The PDK used here is IHP SG13G2 with a modified .lib file: the timing, capacitance and power values were changed, while the .lef, .gds and wire RC files are unchanged. All results below are for the modified .lib, and differ from what the original PDK gives.

**config.mk**
```make
export PLATFORM = ihp-sg13g2
export DESIGN_NAME = branch_resolve_unit
export DESIGN_NICKNAME = d
export VERILOG_FILES = /design/src/rtl/branch_pkg.sv /design/src/rtl/pred_fifo.sv /design/src/rtl/branch_resolve_unit.sv
export SDC_FILE = /design/constraint.sdc
export NUM_CORES = 1
export LEC_CHECK = 0
export BUFFER_PORTS_ARGS = -buffer_cell sg13g2_buf_2
export CAP_MARGIN = 20
export CORE_MARGIN = 25
export CORE_UTILIZATION = 62
export CTS_CLUSTER_DIAMETER = 30
export DETAILED_ROUTE_END_ITERATION = 10
export GPL_ROUTABILITY_DRIVEN = 0
export LIB_FILES = /design/modified/sg13g2_stdcell_typ_1p20V_25C.lib
export PLACE_DENSITY = 0.85
export SLEW_MARGIN = 20
export SYNTH_ARGS = -nofsm -noshare
export SYNTH_HDL_FRONTEND = slang
export SYNTH_SLANG_ARGS = --single-unit
```
**constraint.sdc**
```tcl
create_clock -name clk -period 7.75 [get_ports clk]
set_clock_uncertainty 0.2 [all_clocks]
set_input_delay 1.1625 -clock clk [delete_from_list [all_inputs] [get_ports clk]]
set_output_delay 1.1625 -clock clk [all_outputs]
set_load 0.03 [all_outputs]
```
**src/rtl/branch_pkg.sv**
```systemverilog
`default_nettype none
// ============================================================================
// branch_pkg : shared types for the execute-side branch resolution slice
// Rev 1.0
// ============================================================================
package branch_pkg;
   localparam int unsigned INSN_BYTES = 4;

   typedef struct packed {
      logic [63:0] pc;
      logic        hit;
      logic        taken;
      logic [63:0] target;
   } pred_entry_t;

   typedef enum logic [1:0] {
      IDLE  = 2'd0,
      ISSUE = 2'd1,
      HOLD  = 2'd2
   } res_state_e;
endpackage
`default_nettype wire

```
**src/rtl/pred_fifo.sv**
```systemverilog
`default_nettype none
// ============================================================================
// pred_fifo : in-order in-flight prediction queue; flush beats push and pop
// Rev 1.0
// ============================================================================
module pred_fifo
   import branch_pkg::*;
#(
   parameter int DEPTH = 4,
   parameter int PTR_W = $clog2(DEPTH)
) (
   input  logic             clk,
   input  logic             rst_n,
   input  logic             push,
   input  pred_entry_t      push_data,
   input  logic             pop,
   input  logic             flush,
   output pred_entry_t      head_data,
   output logic [PTR_W:0]   count,
   output logic             full
);
   localparam logic [PTR_W:0] FULL_CNT = (PTR_W+1)'(DEPTH);

   pred_entry_t      mem_q [DEPTH];
   pred_entry_t      mem_d [DEPTH];
   logic [PTR_W-1:0] head_q, head_d, tail_q, tail_d;
   logic [PTR_W:0]   count_q, count_d;
   logic             do_push, do_pop;

   assign full      = (count_q == FULL_CNT);
   assign count     = count_q;
   assign head_data = mem_q[head_q];
   assign do_push   = push && !full && !flush;
   assign do_pop    = pop && (count_q != '0) && !flush;

   always_comb begin
      mem_d = mem_q;
      if (do_push) mem_d[tail_q] = push_data;
      // Pointers wrap naturally because DEPTH is a power of two
      head_d  = flush ? '0 : head_q + PTR_W'(do_pop);
      tail_d  = flush ? '0 : tail_q + PTR_W'(do_push);
      count_d = flush ? '0 : count_q + {{PTR_W{1'b0}}, do_push} - {{PTR_W{1'b0}}, do_pop};
   end

   always_ff @(posedge clk or negedge rst_n) begin
      if (!rst_n) begin
         head_q  <= '0;
         tail_q  <= '0;
         count_q <= '0;
      end else begin
         head_q  <= head_d;
         tail_q  <= tail_d;
         count_q <= count_d;
      end
   end

   always_ff @(posedge clk) begin
      mem_q <= mem_d;
   end
endmodule
`default_nettype wire

```
**src/rtl/branch_resolve_unit.sv**
```systemverilog
`default_nettype none
// ============================================================================
// branch_resolve_unit : checks fetch predictions against execute outcomes,
// issues redirects and stall-safe BTB commands. Option: BRANCH_RESOLVE_STATS_EN
// Rev 1.0
// ============================================================================
module branch_resolve_unit
   import branch_pkg::*;
#(
   parameter int DEPTH = 4,
   parameter int PTR_W = $clog2(DEPTH)
) (
   input  logic        clk,
   input  logic        rst_n,
   input  logic        in_pred_valid,
   input  logic [63:0] in_pred_pc,
   input  logic        in_pred_hit,
   input  logic        in_pred_taken,
   input  logic [63:0] in_pred_target,
   input  logic        in_res_valid,
   input  logic        in_res_taken,
   input  logic [63:0] in_res_target,
   input  logic        in_stall,
   output logic        out_pred_ready,
   output logic        out_redirect,
   output logic [63:0] out_redirect_pc,
   output logic        out_write_to_bp,
   output logic [63:0] out_branch_source,
   output logic [63:0] out_branch_target,
   output logic        out_is_update_state,
   output logic [63:0] out_source,
`ifdef BRANCH_RESOLVE_STATS_EN
   output logic [31:0] out_stat_resolved,
   output logic [31:0] out_stat_mispredict,
`endif
   output logic        out_is_actual_branch_taken
);
   res_state_e     state_q, state_d;
   pred_entry_t    head, push_entry;
   logic [PTR_W:0] fifo_count;
   logic           fifo_full, push, pop, flush, mispredict, write_en;
   logic [63:0]    actual_pc;

   logic        redirect_q, redirect_d, write_q, write_d, update_q, update_d, dir_q, dir_d;
   logic [63:0] redirect_pc_q, redirect_pc_d, bsrc_q, bsrc_d, btgt_q, btgt_d, src_q, src_d;

   assign push_entry = '{pc: in_pred_pc, hit: in_pred_hit, taken: in_pred_taken,
                         target: in_pred_target};
   assign push  = in_pred_valid && out_pred_ready && !in_stall;
   assign pop   = in_res_valid && (fifo_count != '0) && (state_q == IDLE) && !in_stall;
   // Everything younger than a mispredicted branch is wrong-path, including a same-cycle push
   assign flush = (state_q == ISSUE) && redirect_q;

   pred_fifo #(.DEPTH(DEPTH), .PTR_W(PTR_W)) u_fifo (
      .clk       (clk),
      .rst_n     (rst_n),
      .push      (push),
      .push_data (push_entry),
      .pop       (pop),
      .flush     (flush),
      .head_data (head),
      .count     (fifo_count),
      .full      (fifo_full)
   );

   assign out_pred_ready = !fifo_full;
   assign actual_pc  = in_res_taken ? in_res_target : head.pc + 64'(INSN_BYTES);
   assign mispredict = (head.taken != in_res_taken) ||
                       (in_res_taken && (head.target != in_res_target));
   // Allocate on a taken miss, or refresh a hit entry whose stored target is stale
   assign write_en   = in_res_taken && (!head.hit || (head.target != in_res_target));

   always_comb begin
      state_d       = state_q;
      redirect_d    = redirect_q;
      redirect_pc_d = redirect_pc_q;
      write_d       = write_q;
      bsrc_d        = bsrc_q;
      btgt_d        = btgt_q;
      update_d      = update_q;
      src_d         = src_q;
      dir_d         = dir_q;
      case (state_q)
         IDLE: begin
            if (pop) begin
               state_d       = ISSUE;
               redirect_d    = mispredict;
               redirect_pc_d = actual_pc;
               write_d       = write_en;
               bsrc_d        = write_en ? head.pc : '0;
               btgt_d        = write_en ? in_res_target : '0;
               update_d      = head.hit;
               src_d         = head.hit ? head.pc : '0;
               dir_d         = head.hit && in_res_taken;
            end
         end
         ISSUE, HOLD: begin
            if (in_stall) begin
               state_d = HOLD;
            end else begin
               state_d       = IDLE;
               redirect_d    = 1'b0;
               redirect_pc_d = '0;
               write_d       = 1'b0;
               bsrc_d        = '0;
               btgt_d        = '0;
               update_d      = 1'b0;
               src_d         = '0;
               dir_d         = 1'b0;
            end
         end
         default: state_d = IDLE;
      endcase
   end

   always_ff @(posedge clk or negedge rst_n) begin
      if (!rst_n) begin
         state_q       <= IDLE;
         redirect_q    <= 1'b0;
         redirect_pc_q <= '0;
         write_q       <= 1'b0;
         bsrc_q        <= '0;
         btgt_q        <= '0;
         update_q      <= 1'b0;
         src_q         <= '0;
         dir_q         <= 1'b0;
      end else begin
         state_q       <= state_d;
         redirect_q    <= redirect_d;
         redirect_pc_q <= redirect_pc_d;
         write_q       <= write_d;
         bsrc_q        <= bsrc_d;
         btgt_q        <= btgt_d;
         update_q      <= update_d;
         src_q         <= src_d;
         dir_q         <= dir_d;
      end
   end

   assign out_redirect               = redirect_q;
   assign out_redirect_pc            = redirect_pc_q;
   assign out_write_to_bp            = write_q;
   assign out_branch_source          = bsrc_q;
   assign out_branch_target          = btgt_q;
   assign out_is_update_state        = update_q;
   assign out_source                 = src_q;
   assign out_is_actual_branch_taken = dir_q;

`ifdef BRANCH_RESOLVE_STATS_EN
   logic [31:0] stat_res_q, stat_res_d, stat_mis_q, stat_mis_d;
   logic        retire;

   assign retire = ((state_q == ISSUE) || (state_q == HOLD)) && !in_stall;

   always_comb begin
      stat_res_d = stat_res_q;
      stat_mis_d = stat_mis_q;
      if (retire && (stat_res_q != 32'hFFFF_FFFF)) stat_res_d = stat_res_q + 32'd1;
      if (retire && redirect_q && (stat_mis_q != 32'hFFFF_FFFF)) stat_mis_d = stat_mis_q + 32'd1;
   end

   always_ff @(posedge clk or negedge rst_n) begin
      if (!rst_n) begin
         stat_res_q <= '0;
         stat_mis_q <= '0;
      end else begin
         stat_res_q <= stat_res_d;
         stat_mis_q <= stat_mis_d;
      end
   end

   assign out_stat_resolved   = stat_res_q;
   assign out_stat_mispredict = stat_mis_q;
`endif
endmodule
`default_nettype wire

```
**ihp-sg13g2_excerpts/config.mk**
```make
# Some lines of ihp-sg13g2/config.mk
# A value set with ?= is a default, which the design's own settings replace.
export DONT_USE_CELLS += \
sg13g2_lgcp_1 \
sg13g2_sighold \
sg13g2_slgcp_1 \
sg13g2_dfrbp_2
export MIN_ROUTING_LAYER    ?= Metal2
export MAX_ROUTING_LAYER    ?= Metal5
```
**ihp-sg13g2_excerpts/tech.lef**
```lef
# Some lines of ihp-sg13g2/lef/sg13g2_tech.lef
LAYER Metal2
  TYPE ROUTING ;
  DIRECTION VERTICAL ;
  PITCH 0.48 ;
  WIDTH 0.20 ;
END Metal2
LAYER Metal3
  TYPE ROUTING ;
  DIRECTION HORIZONTAL ;
  PITCH 0.42 ;
  WIDTH 0.20 ;
END Metal3
LAYER Metal4
  TYPE ROUTING ;
  DIRECTION VERTICAL ;
  PITCH 0.48 ;
  WIDTH 0.20 ;
END Metal4
LAYER Metal5
  TYPE ROUTING ;
  DIRECTION HORIZONTAL ;
  PITCH 0.42 ;
  WIDTH 0.20 ;
END Metal5
# Some lines of ihp-sg13g2/lef/sg13g2_stdcell.lef
SITE CoreSite
  CLASS CORE ;
  SIZE 0.48 BY 3.78 ;
END CoreSite
```
**ihp-sg13g2_excerpts/setRC.tcl**
```tcl
# Some lines of ihp-sg13g2/setRC.tcl
# Resistance in kohm and capacitance in pF, per um of wire. Final timing uses extracted values instead.
set_layer_rc -layer Metal2 -resistance 2.53519E-03 -capacitance 1.69121E-04
set_layer_rc -layer Metal3 -resistance 1.54329E-03 -capacitance 1.82832E-04
set_layer_rc -layer Metal4 -resistance 6.31424E-04 -capacitance 1.66454E-04
set_layer_rc -layer Metal5 -resistance 6.84051E-04 -capacitance 8.57431E-05
set_wire_rc -signal -resistance 2.07259E-03 -capacitance 1.73072E-04
set_wire_rc -clock -resistance 2.48603E-03 -capacitance 1.44812E-04
```
**ihp-sg13g2_excerpts/modified/cells.lib**
```liberty
/* Modified .lib (not the original IHP SG13G2 values) */
/* Excerpt of the modified library that the flow read. Cells: for some kinds of gate, the type with
   the most instances after synthesis of the first run. It also covers part of the worst setup path
   after layout of the first run. Delay tables are given for some arcs of that path, cut to the rows
   and columns near its slews and loads. Where several tables fit an arc's edges, the slowest sets
   its delay; tables that set no delay on this path are left out. Further tables are examples, with
   their first few index points only. Everything else is left out. */
/* /design/modified/sg13g2_stdcell_typ_1p20V_25C.lib (modified) */
library (sg13g2_stdcell_typ_1p20V_25C) {
  delay_model : table_lookup;
  capacitive_load_unit (1,pf);
  leakage_power_unit : "1pW";
  time_unit : "1ns";
  voltage_unit : "1V";
  input_threshold_pct_fall : 50;
  input_threshold_pct_rise : 50;
  nom_voltage : 1.2;
  output_threshold_pct_fall : 50;
  output_threshold_pct_rise : 50;
  slew_lower_threshold_pct_fall : 20;
  slew_lower_threshold_pct_rise : 20;
  slew_upper_threshold_pct_fall : 80;
  slew_upper_threshold_pct_rise : 80;
  power_lut_template (POWER_7x7ds1) {
    variable_1 : input_transition_time;
    variable_2 : total_output_net_capacitance;
  }
  lu_table_template (TIMING_DELAY_7x7ds1) {
    variable_1 : input_net_transition;
    variable_2 : total_output_net_capacitance;
  }
  power_lut_template (passive_POWER_7x1ds1) {
    variable_1 : input_transition_time;
  }
  cell (sg13g2_a22oi_1) {
    area : 10.8486;
    cell_leakage_power : 159.695;
    pin (Y) {
      direction : "output";
      function : "!((A1*A2)+(B1*B2))";
      timing () {
        related_pin : "A1";
        timing_sense : negative_unate;
        timing_type : combinational;
        cell_rise (TIMING_DELAY_7x7ds1) {
          index_1 ("0.0186, 0.0966");
          index_2 ("0.001, 0.0234, 0.039");
          values ( \
            "0.0643496, 0.220804, 0.328132", \
            "0.0976133, 0.260439, 0.36821" \
          );
        }
      }
    }
    pin (A1) {
      direction : "input";
      capacitance : 0.00220356;
    }
    pin (A2) {
      direction : "input";
      capacitance : 0.00219794;
    }
    pin (B1) {
      direction : "input";
      capacitance : 0.00215689;
    }
    pin (B2) {
      direction : "input";
      capacitance : 0.00214093;
    }
  }
  cell (sg13g2_and2_1) {
    area : 9.072;
    cell_leakage_power : 145.867;
    pin (X) {
      direction : "output";
      function : "(A*B)";
      timing () {
        related_pin : "A";
        timing_sense : positive_unate;
        timing_type : combinational;
        cell_rise (TIMING_DELAY_7x7ds1) {
          index_1 ("0.0186, 0.0966, 0.174");
          index_2 ("0.001, 0.0234, 0.039");
          values ( \
            "0.0848608, 0.172905, 0.228845", \
            "0.126064, 0.215354, 0.271196", \
            "0.153102, 0.24345, 0.299581" \
          );
        }
      }
    }
    pin (A) {
      direction : "input";
      capacitance : 0.00259341;
    }
    pin (B) {
      direction : "input";
      capacitance : 0.00258684;
    }
  }
  cell (sg13g2_buf_1) {
    area : 7.2576;
    cell_leakage_power : 199.674;
    pin (X) {
      direction : "output";
      function : "A";
      timing () {
        related_pin : "A";
        timing_sense : positive_unate;
        timing_type : combinational;
        cell_rise (TIMING_DELAY_7x7ds1) {
          index_1 ("0.174, 0.3294, 0.6408");
          index_2 ("0.0234, 0.039, 0.0648, 0.108, 0.18");
          values ( \
            "0.315941, 0.396535, 0.529616, 0.751936, 1.12278", \
            "0.375002, 0.455444, 0.587924, 0.809984, 1.18047", \
            "0.460665, 0.540416, 0.672728, 0.893963, 1.26421" \
          );
        }
      }
    }
    pin (A) {
      direction : "input";
      capacitance : 0.00201442;
    }
  }
  cell (sg13g2_dfrbpq_1) {
    area : 48.9888;
    cell_leakage_power : 597.304;
    pin (Q) {
      direction : "output";
      function : "IQ";
      timing () {
        related_pin : "CLK";
        timing_sense : non_unate;
        timing_type : rising_edge;
        cell_rise (TIMING_DELAY_7x7ds1) {
          index_1 ("0.0186, 0.0966, 0.174");
          index_2 ("0.039, 0.0648, 0.108");
          values ( \
            "0.429093, 0.545522, 0.73918", \
            "0.491077, 0.606927, 0.800713", \
            "0.532447, 0.648279, 0.842005" \
          );
        }
      }
    }
    pin (CLK) {
      direction : "input";
      capacitance : 0.00218805;
      internal_power () {
        rise_power (passive_POWER_7x1ds1) {
          index_1 ("0.0186, 0.0966, 0.174");
          values ( \
            "0.0133666, 0.0128992, 0.0129311" \
          );
        }
      }
    }
    pin (D) {
      direction : "input";
      capacitance : 0.0011215;
    }
    pin (RESET_B) {
      direction : "input";
      capacitance : 0.00401846;
    }
    ff (IQ,IQN) {
      clear : "RESET_B'";
      clocked_on : "CLK";
      next_state : "D";
    }
  }
  cell (sg13g2_inv_1) {
    area : 5.4432;
    cell_leakage_power : 117.186;
    pin (Y) {
      direction : "output";
      function : "!(A)";
      timing () {
        related_pin : "A";
        timing_sense : negative_unate;
        timing_type : combinational;
        cell_rise (TIMING_DELAY_7x7ds1) {
          index_1 ("0.0186, 0.0966");
          index_2 ("0.001, 0.0234");
          values ( \
            "0.0285849, 0.118007", \
            "0.0553684, 0.177057" \
          );
        }
      }
    }
    pin (A) {
      direction : "input";
      capacitance : 0.00278143;
    }
  }
  cell (sg13g2_mux2_1) {
    area : 18.144;
    cell_leakage_power : 411.386;
    pin (X) {
      direction : "output";
      function : "(!S*A0)+(S*A1)";
      internal_power () {
        related_pin : "S";
        rise_power (POWER_7x7ds1) {
          index_1 ("0.0186, 0.0966, 0.174");
          index_2 ("0.001, 0.0234, 0.039");
          values ( \
            "0.0161567, 0.0168341, 0.0168831", \
            "0.0159941, 0.0166372, 0.0167411", \
            "0.0159385, 0.0164556, 0.0165653" \
          );
        }
      }
    }
    pin (A0) {
      direction : "input";
      capacitance : 0.00211322;
    }
    pin (A1) {
      direction : "input";
      capacitance : 0.0021923;
    }
    pin (S) {
      direction : "input";
      capacitance : 0.00383824;
    }
  }
  cell (sg13g2_mux4_1) {
    area : 38.1024;
    pin (X) {
      direction : "output";
      function : "(A0*(!S0*!S1))+(A1*(S0*!S1))+(A2*(!S0*S1))+(A3*(S0*S1))";
      timing () {
        related_pin : "S1";
        timing_sense : negative_unate;
        timing_type : combinational;
        when : "(A0 * !A2 * !S0)";
        cell_fall (TIMING_DELAY_7x7ds1) {
          index_1 ("0.174, 0.3294, 0.6408");
          index_2 ("0.001, 0.0234");
          values ( \
            "0.18636, 0.275773", \
            "0.220582, 0.309765", \
            "0.269107, 0.358112" \
          );
        }
      }
    }
    pin (A0) {
      direction : "input";
      capacitance : 0.00211462;
    }
    pin (A1) {
      direction : "input";
      capacitance : 0.0020974;
    }
    pin (A2) {
      direction : "input";
      capacitance : 0.0021136;
    }
    pin (A3) {
      direction : "input";
      capacitance : 0.00216054;
    }
    pin (S0) {
      direction : "input";
      capacitance : 0.00626907;
    }
    pin (S1) {
      direction : "input";
      capacitance : 0.00381372;
    }
  }
  cell (sg13g2_nand2_1) {
    area : 7.2576;
    cell_leakage_power : 131.618;
    pin (Y) {
      direction : "output";
      function : "!(A*B)";
      internal_power () {
        related_pin : "B";
        rise_power (POWER_7x7ds1) {
          index_1 ("0.0186, 0.0966");
          index_2 ("0.001, 0.0234, 0.039");
          values ( \
            "0.00312658, 0.00336306, 0.0033235", \
            "0.00288207, 0.00314487, 0.0031532" \
          );
        }
      }
    }
    pin (A) {
      direction : "input";
      capacitance : 0.0026262;
    }
    pin (B) {
      direction : "input";
      capacitance : 0.00271009;
    }
  }
  cell (sg13g2_nand4_1) {
    area : 10.8864;
    pin (Y) {
      direction : "output";
      function : "!(A*B*C*D)";
      timing () {
        related_pin : "C";
        timing_sense : negative_unate;
        timing_type : combinational;
        cell_fall (TIMING_DELAY_7x7ds1) {
          index_1 ("0.174, 0.3294");
          index_2 ("0.0234, 0.039");
          values ( \
            "0.382067, 0.532881", \
            "0.439189, 0.594818" \
          );
        }
      }
    }
    pin (A) {
      direction : "input";
      capacitance : 0.00261264;
    }
    pin (B) {
      direction : "input";
      capacitance : 0.00273941;
    }
    pin (C) {
      direction : "input";
      capacitance : 0.00275645;
    }
    pin (D) {
      direction : "input";
      capacitance : 0.0027294;
    }
  }
  cell (sg13g2_nor2_1) {
    area : 7.2576;
    cell_leakage_power : 135.995;
    pin (Y) {
      direction : "output";
      function : "!(A+B)";
    }
    pin (A) {
      direction : "input";
      capacitance : 0.00209807;
    }
    pin (B) {
      direction : "input";
      capacitance : 0.00201415;
    }
  }
  cell (sg13g2_nor4_2) {
    area : 21.7728;
    pin (Y) {
      direction : "output";
      function : "!(A+B+C+D)";
      timing () {
        related_pin : "C";
        timing_sense : negative_unate;
        timing_type : combinational;
        cell_rise (TIMING_DELAY_7x7ds1) {
          index_1 ("0.174, 0.3294, 0.6408, 1.263");
          index_2 ("0.001, 0.0468, 0.078");
          values ( \
            "0.195309, 0.621206, 0.897212", \
            "0.229321, 0.694535, 0.973132", \
            "0.274367, 0.827269, 1.12213", \
            "0.34336, 1.03348, 1.37295" \
          );
        }
      }
    }
    pin (A) {
      direction : "input";
      capacitance : 0.00397363;
    }
    pin (B) {
      direction : "input";
      capacitance : 0.00394484;
    }
    pin (C) {
      direction : "input";
      capacitance : 0.00391372;
    }
    pin (D) {
      direction : "input";
      capacitance : 0.00381844;
    }
  }
  cell (sg13g2_o21ai_1) {
    area : 9.072;
    cell_leakage_power : 179.829;
    pin (Y) {
      direction : "output";
      function : "!((A1+A2)*B1)";
      timing () {
        related_pin : "A1";
        timing_sense : negative_unate;
        timing_type : combinational;
        cell_fall (TIMING_DELAY_7x7ds1) {
          index_1 ("0.0966, 0.174, 0.3294, 0.6408");
          index_2 ("0.001, 0.0234");
          values ( \
            "0.0871225, 0.2101", \
            "0.106964, 0.245495", \
            "0.132649, 0.302913", \
            "0.163734, 0.390865" \
          );
        }
      }
    }
    pin (A1) {
      direction : "input";
      capacitance : 0.00232637;
    }
    pin (A2) {
      direction : "input";
      capacitance : 0.00230501;
    }
    pin (B1) {
      direction : "input";
      capacitance : 0.00221464;
    }
  }
  cell (sg13g2_or3_1) {
    area : 12.7008;
    cell_leakage_power : 156.061;
    pin (X) {
      direction : "output";
      function : "(A+B+C)";
      timing () {
        related_pin : "A";
        timing_sense : positive_unate;
        timing_type : combinational;
        cell_rise (TIMING_DELAY_7x7ds1) {
          index_1 ("0.0186, 0.0966");
          index_2 ("0.001, 0.0234, 0.039");
          values ( \
            "0.116847, 0.239277, 0.318392", \
            "0.19085, 0.313993, 0.393036" \
          );
        }
      }
    }
    pin (A) {
      direction : "input";
      capacitance : 0.00179002;
    }
    pin (B) {
      direction : "input";
      capacitance : 0.00174406;
    }
    pin (C) {
      direction : "input";
      capacitance : 0.00165813;
    }
  }
  cell (sg13g2_tiehi) {
    area : 7.2576;
    cell_leakage_power : 88.2605;
    pin (L_HI) {
      direction : "output";
      function : "1";
    }
  }
  cell (sg13g2_xnor2_1) {
    area : 14.5152;
    cell_leakage_power : 375.9;
    pin (Y) {
      direction : "output";
      function : "!(A^B)";
      timing () {
        related_pin : "B";
        timing_sense : non_unate;
        timing_type : combinational;
        cell_rise (TIMING_DELAY_7x7ds1) {
          index_1 ("0.0966, 0.174");
          index_2 ("0.001, 0.0234, 0.039");
          values ( \
            "0.124475, 0.356768, 0.505784", \
            "0.153759, 0.41332, 0.563935" \
          );
        }
      }
    }
    pin (A) {
      direction : "input";
      capacitance : 0.00449743;
    }
    pin (B) {
      direction : "input";
      capacitance : 0.00407065;
    }
  }
}
```
(results with the modified .lib)
Yosys cells after proc, flatten, opt, wreduce, memory -nomap -nowiden
Index checks and enable logic that the tools add are counted.

Add/subtract/negate cells: 5. $lt $le $gt $ge: 3. Equal/unequal tests: 7. Multiplexer cells: 34. Bitwise gates (word level): 2. Reductions and logical operators: 25.

Operators with widths (number): $mux W64 (9); $bwmux W520 (1); $pmux W64 S2 (4); $mux W130 (3); $bmux W130 S2 (1); $demux W130 S2 (1); $add A64 B3 Y64 const B (1); $ne A64 B64 Y1 (1); $logic_and A1 B1 Y1 (14); $mux W2 (4); $pmux W1 S2 (4); $ge A3 B3 Y1 const B (2); $not A2 Y3 (2); $mux W1 (5); $add A2 B1 Y2 (2); $logic_not A1 Y1 (4); $pmux W2 S2 (1); $add A3 B1 Y3 (1); $eq A3 B3 Y1 const B (1); $lt A3 B1 Y1 const B (1); $mux W3 (1); $reduce_and A3 Y1 (1); $reduce_bool A3 Y1 (1); $sub A3 B1 Y3 (1); other kinds (9) (10).

Flip-flop bits (word level): 789. Input bits: 200. Output and inout port bits: 261. Word-level logic and storage cells: 104.

Logic depth before layout (Yosys ltp)
Gate-level depths: netlist of the first run.

Depth in word-level cells: 10. Depth in mapped cells: 14. Depth with buffers taken out: 7.

Hierarchy
Synthesis of the first run repeated with hierarchy kept, for this count alone.

Cell total of the unflattened synthesis: 2550. Area, all modules: 65355.6 sq um.

By module, submodules not included: pred_fifo (instances 1, cells an instance 1324, area each 42270.1 sq um, seq. area each 25817.1 sq um); branch_resolve_unit (instances 1, cells an instance 1226, area each 23085.5 sq um, seq. area each 12835.1 sq um).

Worst setup path before layout of the first run
OpenSTA, ideal clock, no wires.

Path kind: in2reg. Start: input in_stall. End: register bsrc_q[49], in the netlist out_branch_source[49]. Setup time: 211 ps. Data arrival time: 2975 ps. Required time: 7339 ps. Path slack: 4364 ps. Stages on the path: 11. Path buffers: 5. Cell sequence: nor4_1 > buf_2 > nor2b_1 > buf_2 > inv_1 > nor2_1 > buf_4 > buf_4 > buf_2 > nand2_1 > o21ai_1.

Cells in the longest elaborated chain, start to end: 4. Elaborated cells on any way between the ends: 5. Those cells by class: eq/ne (2); reduce/logical (3).

Ends and longest elaborated chain: start, declared (line branch_resolve_unit.sv:23) `input logic in_stall,`; $logic_not A1 Y1 (line branch_resolve_unit.sv:50) `assign pop = in_res_valid && (fifo_count != '0) && (state_q == IDLE) && !in_stall;`; $logic_and A1 B1 Y1 (line branch_resolve_unit.sv:50); $ne A2 B1 Y1 (no line); $reduce_and A3 Y1 (no line) (*); end signal, assigned (line branch_resolve_unit.sv:132) `bsrc_q <= bsrc_d;`; end, declared (line branch_resolve_unit.sv:45) `logic [63:0] redirect_pc_q, redirect_pc_d, bsrc_q, bsrc_d, btgt_q, btgt_d, src_q, src_d;`.

Mark *: on every way between the ends. The rest lies on a longest branch, timed or not. A chain may end at the register's enable or synchronous reset.

Final worst setup path of the first run
Start: register u_fifo.head_q[1]. End: register bsrc_q[10], in the netlist out_branch_source[10].

Cells in the longest elaborated chain, start to end: 10. Elaborated cells on any way between the ends: 11. Those cells by class: eq/ne (1); mux (6); bitwise (1); reduce/logical (3).

Ends and longest elaborated chain: start, declared (line pred_fifo.sv:26) `logic [PTR_W-1:0] head_q, head_d, tail_q, tail_d;`; start signal, assigned (line pred_fifo.sv:47) `head_q <= '0;`; start signal, assigned (line pred_fifo.sv:51) `head_q <= head_d;`; $not A2 Y3 (not written as such) (*) (line pred_fifo.sv:32) `assign head_data = mem_q[head_q];`; $bmux W130 S2 (*) (line pred_fifo.sv:32); $mux W130 (not written as such) (*) (2 in series) (line pred_fifo.sv:32); $ne A64 B64 Y1 or $logic_not A1 Y1 (tied branches) (line branch_resolve_unit.sv:71) `assign write_en = in_res_taken && (!head.hit || (head.target != in_res_target));`; $logic_or A1 B1 Y1 (line branch_resolve_unit.sv:71); $logic_and A1 B1 Y1 (line branch_resolve_unit.sv:71); $mux W64 (*) (line branch_resolve_unit.sv:90) `bsrc_d = write_en ? head.pc : '0;`; $mux W64 (*) (line branch_resolve_unit.sv:85) `if (pop) begin`; $pmux W64 S2 (*) (line branch_resolve_unit.sv:83) `case (state_q)`.

Mark *: on every way between the ends. The rest lies on a longest branch, timed or not. The select of a mux whose other input is x is not followed.

Cells and area after synthesis of the first run, for the excerpt's cell types
Cells by type: dfrbpq_1 (number 789, area of all instances 38652.2 sq um); mux2_1 (number 526, area of all instances 9543.7 sq um); nand2_1 (number 285, area of all instances 2068.4 sq um); o21ai_1 (number 191, area of all instances 1732.8 sq um); mux4_1 (number 129, area of all instances 4915.2 sq um); a22oi_1 (number 129, area of all instances 1399.5 sq um); xnor2_1 (number 113, area of all instances 1640.2 sq um); buf_1 (number 97, area of all instances 704.0 sq um); inv_1 (number 93, area of all instances 506.2 sq um); nand4_1 (number 29, area of all instances 315.7 sq um); nor2_1 (number 28, area of all instances 203.2 sq um); nor4_2 (number 12, area of all instances 261.3 sq um); and2_1 (number 10, area of all instances 90.7 sq um); or3_1 (number 2, area of all instances 25.4 sq um); tiehi (number 1, area of all instances 7.3 sq um); types not in the excerpt (21) (number 254, area of all instances 3804.8 sq um); all cells (number 2688, area of all instances 65870.5 sq um).

Cell delays on the worst setup path of the routed design of the first run
Loads are pin plus wire capacitance. Wire resistance can move a delay away from a plain table lookup.

Path kind: reg2reg. Clock arrival at the launching flip-flop: 0.8203 ns.

Arcs: dfrbpq_1 (pins CLK to Q, transitions rise to rise, input wire delay 0.0000 ns, slew at the input 0.0379 ns, fanout 8, load 0.0623 pF, cell delay 0.5477 ns); buf_1 (pins A to X, transitions rise to rise, input wire delay 0.0034 ns, slew at the input 0.4154 ns, fanout 8, load 0.0664 pF, cell delay 0.6184 ns); buf_1 (pins A to X, transitions rise to rise, input wire delay 0.0023 ns, slew at the input 0.5086 ns, fanout 5, load 0.0374 pF, cell delay 0.4959 ns); mux4_1 (pins S1 to X, transitions rise to fall, input wire delay 0.0005 ns, slew at the input 0.2955 ns, fanout 1, load 0.0154 pF, cell delay 0.2703 ns); xnor2_1 (pins B to Y, transitions fall to rise, input wire delay 0.0003 ns, slew at the input 0.1046 ns, fanout 1, load 0.0236 pF, cell delay 0.3643 ns); nand4_1 (pins A to Y, transitions rise to fall, input wire delay 0.0008 ns, slew at the input 0.3678 ns, fanout 1, load 0.0321 pF, cell delay 0.5469 ns); nor4_2 (pins C to Y, transitions fall to rise, input wire delay 0.0013 ns, slew at the input 0.4958 ns, fanout 1, load 0.0102 pF, cell delay 0.3559 ns); nand4_1 (pins C to Y, transitions rise to fall, input wire delay 0.0002 ns, slew at the input 0.2922 ns, fanout 3, load 0.0304 pF, cell delay 0.4936 ns); nor2_2 (pins A to Y, transitions fall to rise, input wire delay 0.0013 ns, slew at the input 0.4479 ns, fanout 6, load 0.0509 pF, cell delay 0.4794 ns); buf_1 (pins A to X, transitions rise to rise, input wire delay 0.0004 ns, slew at the input 0.3989 ns, fanout 4, load 0.0580 pF, cell delay 0.5711 ns); buf_1 (pins A to X, transitions rise to rise, input wire delay 0.0017 ns, slew at the input 0.4464 ns, fanout 8, load 0.0346 pF, cell delay 0.4643 ns); buf_1 (pins A to X, transitions rise to rise, input wire delay 0.0008 ns, slew at the input 0.2747 ns, fanout 8, load 0.0418 pF, cell delay 0.4481 ns); o21ai_1 (pins A1 to Y, transitions rise to fall, input wire delay 0.0013 ns, slew at the input 0.3256 ns, fanout 1, load 0.0063 pF, cell delay 0.1722 ns).

Data arrival time: 6.6628 ns. Required time: 8.1517 ns. Path slack: 1.4890 ns.

(results with the modified .lib)
==> results of run 1 <==
==> registers in the layout, indices dropped and copies added, names as in the netlist <==
signal                      cells
out_branch_source              64
out_is_actual_branch_taken      1
u_fifo.head_q                   2
out_redirect                    1
u_fifo.mem_q                  520
u_fifo.count                    3
out_source                     64
u_fifo.tail_q                   2
out_redirect_pc                64
out_write_to_bp                 1
out_is_update_state             1
out_branch_target              64
state_q                         2
==> worst max-delay path by stage <==
stage	from	end	slack (ns)	depth (start not counted)
floorplan	in_stall	out_branch_source[49]	4.36	11
global placement	u_fifo.head_q[1]	out_branch_source[13]	1.86	12
detailed placement	u_fifo.head_q[1]	out_branch_source[37]	1.66	12
CTS	u_fifo.head_q[1]	out_branch_source[38]	1.53	12
global route	u_fifo.head_q[1]	out_branch_source[35]	1.15	12
finish	u_fifo.head_q[1]	out_branch_source[10]	1.49	12
==> power by group <==
part           internal [µW]  total, µW  switching (µW)
combinational           3780       6460            2680
clock                   6700       8380            1680
sequential              9710      10500             752
total                  20200      25300            5110
==> metrics by stage <==
stage	hold WS [ns]	area [µm²]	util	instances	power [µW]
after floorplan	0.235	69600	-	3207	15200
after global placement	0.211	72600	0.694	3713	16400
after detailed placement	0.219	72600	0.694	3713	16600
after CTS	0.237	85500	0.817	4097	25200
after global routing	0.266	85500	0.817	4097	25800
final	0.240	85500	0.817	4097	25300
==> cells in the mapped netlist, types with 15 or more instances <==
library cell  count
a22oi_1         129
buf_1            97
buf_16           15
buf_2            81
buf_4            26
buf_8            41
dfrbpq_1        789
inv_1            93
mux2_1          526
mux4_1          129
nand2_1         285
nand3_1          17
nand4_1          29
nor2_1           28
o21ai_1         191
xnor2_1         113
xor2_1           15
==> routing by layer <==
| layer | vias to the layer above | wire length (µm) | GRT usage |
|---|---|---|---|
| Metal1 | 12500 | - | - |
| Metal2 | 14000 | 89200 | 0.405 |
| Metal3 | 1861 | 76300 | 0.243 |
| Metal5 | - | 1170 | 0.00227 |
| Metal4 | 86 | 16200 | 0.0200 |
==> cell usage in the layout, fill, tap and decap left out <==
cell / n
a21o_1: 3
a21oi_1: 6
a221oi_1: 3
a22oi_1: 129
and2_1: 10
and3_1: 2
and4_1: 4
buf_1: 299
buf_16: 245
buf_2: 508
buf_8: 42
dfrbpq_1: 789
inv_1: 93
inv_2: 53
inv_4: 3
mux2_1: 526
mux4_1: 129
nand2_1: 285
nand2_2: 1
nand2b_1: 5
nand3_1: 17
nand3b_1: 1
nand4_1: 29
nor2_1: 28
nor2_2: 1
nor2b_1: 4
nor3_1: 12
nor3_2: 8
nor4_1: 6
nor4_2: 12
o21ai_1: 191
or2_1: 2
or3_1: 2
or4_1: 1
tiehi: 520
xnor2_1: 113
xor2_1: 15
==> cell type report <==
type	instances	area, µm²	area share
multi-input cells	1545	23200	0.272
clock buffers	328	12500	0.146
tie cells	520	3770	0.0442
flip-flops and latches	789	38700	0.452
inverters	93	506	0.00592
repair buffers	766	6420	0.0751
clock inverters	56	417	0.00488
==> tightest hold or removal path, cell delays in order (launching register included) <==
cell and delay (ns):
dfrbpq_1 0.29, nand2_1 0.05, o21ai_1 0.04
==> logic make-up (layout without fill, tap and decap cells) <==
kind of cell | after synthesis | in the layout | synth area share
muxes | 655 | 655 | 0.220
other | 1 | 520 | 0.000110
xor gates and xnor gates | 128 | 128 | 0.0282
AOI/OAI and AO/OA | 332 | 332 | 0.0496
DFF | 789 | 789 | 0.587
buffers and inverters | 353 | 1243 | 0.0603
and+or+nand+nor | 430 | 430 | 0.0555
==> results.md, run 1 <==
- Reg-to-reg endpoint: out_branch_source[10]
- PwrDens: 296 nW/µm²
- Failing checks: fanout limit
- Crit path kind: reg2reg
- Largest cells by area after synthesis: dfrbpq_1 59%, mux2_1 14%, mux4_1 7.5%
- Die Wd: approximately 380 µm
- Core box area: 105000 µm²
- Worst r2r path cells: 12
- Dominant synthesized flop cell: dfrbpq_1
- Synth Instances: 2688
- Data arrival, critical path: 6.66 ns
- Setup bufs post-CTS: 0
- Total GRT Usage: 0.163
- 1st-pass router iterations: 6
- Critical hold path startpoint: out_branch_source[27]
- RSZ-0062 raised after global routing: no
- Antenna Nets Post-Route: 0
- Synth Warn #: 1
- Die Y: 376 µm
- Max Slew Vio Count: 0
- Number of max-cap violations: 0
- Post_cts resized: 0
- Period Utilization, post-route: 0.808
- Minimum clock period: between 6 and 7 ns
- First-pass GRT wire length: 258000 µm
- Initial drt markers: 2672
- Worst slew margin: 0.554
- Lkg Pwr: 3.26 µW
- FF-to-FF Start: u_fifo.head_q[1]
- Detailed Route WL: about 180000 µm
- Starting density of the core: 0.630
- Vias per cell: 6.93
- Min-Delay Path Class: reg2reg
- Fin nets: roughly 4200
- Top cell type's share of synthesized area: 0.587
- Synth area leader: dfrbpq_1
- Crit path buf inv count: 5
- Count of different cell masters after synthesis: 36
- CP Capture Type: flip-flop
- CTS Buffer Depth: 4
- Via count: around 28000
- Flop-to-flop setup slack: 1.49 ns
- Status: finished with violations
- Maximum vdd drop: 4.38 mV
- Fillers: 3012
- Seq cells post-synth: 789
- Row Count: 85
- DR DRC count: 0
- Pre-CTS setup slack: 1.66 ns
- Crit-path cells: buf_1 -> buf_1 -> mux4_1 -> xnor2_1 -> nand4_1 -> nor4_2 -> nand4_1 -> nor2_2 -> buf_1 -> buf_1 -> buf_1 -> o21ai_1
- WL/cell: 44.7 µm
- Achievable frequency: 160 MHz
- Least-Margin Pin Slew: approximately 1.1 ns
- Antenna violations before repair: 0
- Boundary Pins: ~460
- TritonCTS clock tree: done
- CTS Hold Bufs: 0
- Crit path max-delay family: buffers and inverters
- Depth of the CTS H-tree: 5
- Sequential fraction of the synthesis area: 0.587
- Hold Fails Final Rpt: 0
- CTS root buffer: buf_16
- Critical Path RT: 8.15 ns
- CP max-delay cell: buf_1
- Number of global-route vias before repair: 28200
- Tap Cells: 0
- Max-fanout violation count: 1
- Avg Inst Size Synth: 24.5 µm²
- Grt ovf: 0
- CP Max Fanout: 8
- Mapped Area: 65900 µm²
- DPL Wire Length: 128000 µm
- Number of clock sinks: 789
- Port buffer count: 460
- Critical Path Max Stage Delay: 0.62 ns
- Inserted Clock Buffers: 243
- Clock Latency Late Sink: 0.86 ns
- Layout cell share with drive strength beyond 1: 0.213
- Full die area: 141000 µm²
- Worst Hold Path EP: out_branch_source[27]
- Largest net degree at the start of global routing: 17
- Final Setup Violations: 0
- Layout area overhead: 29.8%
- Clk pin slew, worst setup/hold paths: 0.04 ns
- CP most frequent cell: buf_1
- Antenna diodes: 0
- Fin worst setup slack: 1.49 ns
- Setup TNS: 0 ns
- Worst hold stages: 2
- Crit path launch type: flip-flop
Power figures use the tool's default switching activity.
==> run 2: changes to the inputs <==
CORE_UTILIZATION = 58   (was 62)
PLACE_DENSITY = 0.8   (was 0.85)
clock period = 6.4 ns   (was 7.75 ns; I/O delays follow)
(results with the modified .lib)
==> run 2 against run 1 <==
- via count fell by 6.6%
- wire length fell by 8.9%
- the flow still finishes with violations (fanout limit)
- die area rose by 6.0%
- largest power group unchanged
- final cell count rose by 0.98%
- flip-flop and latch count did not move
==> results.md, run 2 (synthesized netlist as in run 1, its figures left out) <==
- Achievable frequency: 179 MHz
- Core box area: around 110000 µm²
- Inserted Clock Buffers: approximately 250
- Starting density of the core: 0.589
- Seq pwr share: 0.405
- TritonCTS clock tree: done
- Number of clock sinks: 789
- Largest net degree at the start of global routing: 17
- Data arrival, critical path: about 6.0 ns
- Port buffer count: between 400 and 500
- Tap Cells: 0
- Vias per cell: 6.41
- RSZ-0062 raised after global routing: no
- Clock Latency Late Sink: 0.87 ns
- Clk pin slew, worst setup/hold paths: approximately 0.04 ns
- Antenna Nets Post-Route: 0
- Max Slew Vio Count: 0
- CTS root buffer: buf_16
- Hold Fails Final Rpt: 0
- Row Count: 88
- Die Wd: 387 µm
- Initial drt markers: approximately 1900
- Final Util: 0.775
- Status: finished with violations
- Min-Delay Path Class: in2reg
- Crit path launch type: flip-flop
- Critical Path RT: 6.80 ns
- Full die area: 150000 µm²
- Grt ovf: 0
- Max-fanout violation count: 1
- Combinational Power Share: 0.246
- Depth of the CTS H-tree: 5
- Power share of the clock group: 0.349
- Most common cell after layout, fill and taps aside: dfrbpq_1
- Post_cts resized: 0
- Die Y: 387 µm
- Minimum clock period: 5.60 ns
- WL/cell: just over 40 µm
- CP Capture Type: flip-flop
- Max reg flops: 520
- First-pass GRT wire length: around 240000 µm
- Biggest register: u_fifo.mem_q
- Most frequent cells in the layout: 789 x dfrbpq_1, 526 x mux2_1, 520 x tiehi, 514 x buf_2, 291 x buf_1
- Boundary Pins: between 400 and 500
- Worst slew margin: 0.543
- Final Setup Violations: 0
- Fin Hold WS: 0.208 ns
- Via count: 26500
- Layout area overhead: 31.6%
- Net Switching: 5990 µW
- CTS Hold Bufs: 0
- Failing checks: fanout limit
- Detailed Route WL: 167000 µm
- Maximum vdd drop: 17.8 mV
- Number of max-cap violations: 0
- Antenna violations before repair: 0
- CP Max Fanout: 8
- PwrDens: 359 nW/µm²
- Worst hold stages: 2
- Setup TNS: 0 ns
- Worst r2r path cells: 12
- Pint: roughly 25000 µW
- DPL Wire Length: approximately 130000 µm
- CTS Buffer Depth: 4
- Crit path kind: reg2reg
- DR DRC count: 0
- Lkg Pwr: 3.83 µW
- Fillers: 3797
- Setup bufs post-CTS: 0
- Fin nets: 4171
- Least-Margin Pin Slew: 1.15 ns
- Total GRT Usage: 0.141
- Number of global-route vias before repair: 27200
- Layout cell share with drive strength beyond 1: 0.223
- 1st-pass router iterations: 5
- Antenna diodes: 0
- Net Sw Frac: 0.192
- Period Utilization, post-route: 0.875
[run 2: routing by layer]
layer,global-route usage,wire (µm),vias up,part of all wire
Metal2,0.347,84700,12900,0.51
Metal3,0.225,73900,1045,0.44
Metal5,0.00100,796,-,0.0048
Metal4,0.00441,7200,63,0.043
Metal1,-,-,12500,-
[run 2: power groups by stage]
stage | logic [µW] | registers [µW] | clock network, µW
after detailed placement | 7480 | 12600 | 0
final | 7650 | 12600 | 10900
after CTS | 7600 | 12600 | 10900
after global routing | 8010 | 12700 | 11100
after floorplan | 5530 | 12800 | 0
after global placement | 7370 | 12500 | 0
[run 2: layout make-up]
cell class | count | area, µm² | share of cell area
clock buffer | 353 | 13500 | 0.155
timing repair buffer | 771 | 6520 | 0.0753
clock inverter | 66 | 515 | 0.00594
sequential | 789 | 38700 | 0.446
multi-input combinational | 1545 | 23200 | 0.268
tie | 520 | 3770 | 0.0435
inverter | 93 | 506 | 0.00584
[run 2: per-stage QoR]
| stage | worst slack (ns) | power [µW] | std cells | area [µm²] |
|---|---|---|---|---|
| 2_1_floorplan | 3.21 | 18400 | 3207 | 69600 |
| 3_3_place_gp | 1.15 | 19900 | 3718 | 72700 |
| 3_5_place_dp | 1.00 | 20100 | 3718 | 72700 |
| 4_1_cts | 0.944 | 31000 | 4137 | 86700 |
| 5_1_grt | 0.384 | 31900 | 4137 | 86700 |
| 6_report | 0.803 | 31100 | 4137 | 86700 |
[run 2: final timing paths]
| check | startpoint | endpoint | slack [ns] |
|---|---|---|---|
| setup / recovery | u_fifo.head_q[1] | out_branch_target[22] | 0.80 |
| min in group asynchronous | rst_n | out_redirect_pc[35] | 0.77 |
| setup reg to reg | u_fifo.head_q[1] | out_branch_target[22] | 0.80 |
| hold reg to reg | out_branch_source[14] | out_branch_source[14] | 0.24 |
| hold / removal | in_stall | state_q[1] | 0.21 |
| max in group asynchronous | rst_n | out_branch_target[18] | 3.53 |
[run 2: critical path, stage by stage, from the launching register on]
cell and delay (ns):
dfrbpq_1 0.57, buf_2 0.44, buf_1 0.49, mux4_1 0.30
xnor2_1 0.36, nand4_1 0.25, nor4_1 0.36, nand4_1 0.43
nor2_2 0.52, buf_8 0.39, buf_1 0.44, buf_1 0.47
o21ai_1 0.15
==> run 3: changes to the inputs <==
==> constraint.sdc (replaced) <==
create_clock -name clk -period 6.4 [get_ports clk]
set_clock_uncertainty 0.2 [all_clocks]
set_input_delay 1.28 -clock clk [delete_from_list [all_inputs] [get_ports clk]]
set_output_delay 1.28 -clock clk [all_outputs]
set_load 0.03 [all_outputs]
(results with the modified .lib)
==> run 3 against run 2 <==
- the flow still finishes with violations (fanout limit)
- combinational power barely moved
- register-to-register slack worse by 0.14 ns
- die area unchanged
- critical path type unchanged
- first-iteration DRC count up 3.8%
- largest power group unchanged
- non-clock buffer count fell by 5
- sequential share of layout area increased by 0.25 points
==> results.md, run 3 (synthesized netlist as in run 1, its figures left out) <==
- Max Slew Vio Count: 0
- CP Capture Type: flip-flop
- Number of clock sinks: 789
- Tap Cells: 0
- Setup bufs post-CTS: 0
- Layout cell share with drive strength beyond 1: 0.218
- CTS Buffer Depth: 4
- Critical hold path startpoint: out_branch_source[27]
- DPL Wire Length: 126000 µm
- Die Y: 387 µm
- Max-fanout violation count: 1
- Critical Path Max Stage Delay: 0.79 ns
- Port buffer count: 460
- Starting density of the core: 0.589
- Clk pin slew, worst setup/hold paths: ~0.040 ns
- Final Util: 0.770
- Die Wd: roughly 390 µm
- Crit path buf inv count: 4
- Final Setup Violations: 0
- Fin Hold WS: roughly 0.24 ns
- Placed Area: 72700 µm²
- Flop-to-flop setup slack: 0.66 ns
- RSZ-0062 raised after global routing: no
- Depth of the CTS H-tree: 5
- Reg area: 38700 µm²
- CP most frequent cell: buf_1
- FF-to-FF Start: u_fifo.head_q[0]
- DR DRC count: 0
- CP max-delay cell: buf_1
- Data arrival, critical path: 6.16 ns
- Via count: 26500
- Least-Margin Pin Slew: approximately 0.87 ns
- Max reg flops: 520
- Status: finished with violations
- Minimum clock period: 5.74 ns
- 1st-pass router iterations: 5
- First-pass GRT wire length: 237000 µm
- Crit-path cells: buf_2 -> buf_1 -> buf_1 -> mux4_1 -> nand4_1 -> or3_1 -> or4_1 -> buf_1 -> nor4_2 -> xnor2_1 -> o21ai_1
- Setup TNS: 0 ns
- Maximum vdd drop: 6.96 mV
- Period Utilization, post-route: 0.896
- WL/cell: roughly 40 µm
- Worst slew margin: 0.654
- Crit path launch type: flip-flop
- Boundary Pins: 461
- Worst r2r path cells: 11
- Worst hold stages: 2
- Most common cell after layout, fill and taps aside: dfrbpq_1
- Inserted Clock Buffers: about 250
- Fillers: 3803
- Finished Layout Cells: 4104
- Antenna diodes: 0
- CTS root buffer: buf_16
- Row Count: 88
- Vias per cell: 6.47
- Core box area: between 100000 and 150000 µm²
- Antenna violations before repair: 0
- Failing checks: fanout limit
- Full die area: 150000 µm²
- Antenna Nets Post-Route: 0
- Crit path max-delay family: buffers and inverters
- CTS Hold Bufs: 0
- Grt ovf: 0
- Fin area: 86200 µm²
- Reg-to-reg endpoint: out_redirect_pc[58]
- TritonCTS clock tree: done
- Detailed Route WL: 167000 µm
- Total GRT Usage: 0.141
- Worst Hold Path EP: out_branch_source[27]
- Lkg Pwr: 3.85 µW
- Dpl cells: 3713
- Crit path kind: reg2reg
- Fin nets: approximately 4200
- Min-Delay Path Class: reg2reg
- PwrDens: 358 nW/µm²
- Hold Fails Final Rpt: 0
- Initial drt markers: about 2000
- Number of global-route vias before repair: about 27000
- Clock Latency Late Sink: 0.87 ns
- Critical Path RT: just under 7 ns
- Most frequent cells in the layout: 789 x dfrbpq_1, 526 x mux2_1, 520 x tiehi, 511 x buf_2, 285 x nand2_1
- Layout area overhead: 30.9%
- Post_cts resized: 0
- Achievable frequency: between 150 and 200 MHz
- CP Max Fanout: 8
- Largest net degree at the start of global routing: 17
- Number of max-cap violations: 0
- Biggest register: u_fifo.mem_q
- Footprint of the multi-input gates: roughly 23000 µm²
-- run 3: cell types whose count changed in the layout (fill, tap and decap cells not counted) --
cell and change:
buf_1 -8, buf_16 -9, buf_2 -3, buf_8 +8
inv_2 -12, inv_4 -9
-- run 3: worst max path at each step --
stage,endpoint,start,slack [ns],depth (start not counted)
floorplan,out_branch_source[49],in_stall,2.90,11
global placement,out_branch_target[10],u_fifo.head_q[0],1.09,12
detailed placement,out_redirect_pc[58],u_fifo.head_q[0],0.93,11
CTS,out_redirect_pc[58],u_fifo.head_q[0],0.76,11
global route,out_redirect_pc[58],u_fifo.head_q[0],0.44,11
finish,out_redirect_pc[58],u_fifo.head_q[0],0.66,11
-- run 3: cell type report --
cell class / count / share of cell area
sequential: 789 / 0.448
multi-input combinational: 1545 / 0.270
clock buffer: 346 / 0.153
timing repair buffer: 766 / 0.0760
tie: 520 / 0.0438
inverter: 93 / 0.00587
clock inverter: 45 / 0.00383
-- run 3: stage by stage --
stage	power [µW]	setup WS (ns)
6_report	30800	0.663
5_1_grt	31500	0.436
4_1_cts	30700	0.762
3_5_place_dp	20100	0.930
3_3_place_gp	19900	1.09
2_1_floorplan	18400	2.90
-- run 3: worst min-delay path, cell delays in order, from the launching register on --
cell and delay [ns]:
dfrbpq_1 0.29, nand2_1 0.05, o21ai_1 0.05
-- run 3: report_power, final --
part           internal, µW  switching [µW]
sequential            11800             837
combinational          4590            3070
clock                  8550            2020
total                 24900            5930
-- run 3: metal layers --
layer / vias up / wire (µm) / track usage
Metal1: 12500 / - / -
Metal2: 12900 / 85300 / 0.348
Metal3: 1043 / 73400 / 0.222
Metal4: 57 / 7410 / 0.00503
Metal5: - / 948 / 0.00164
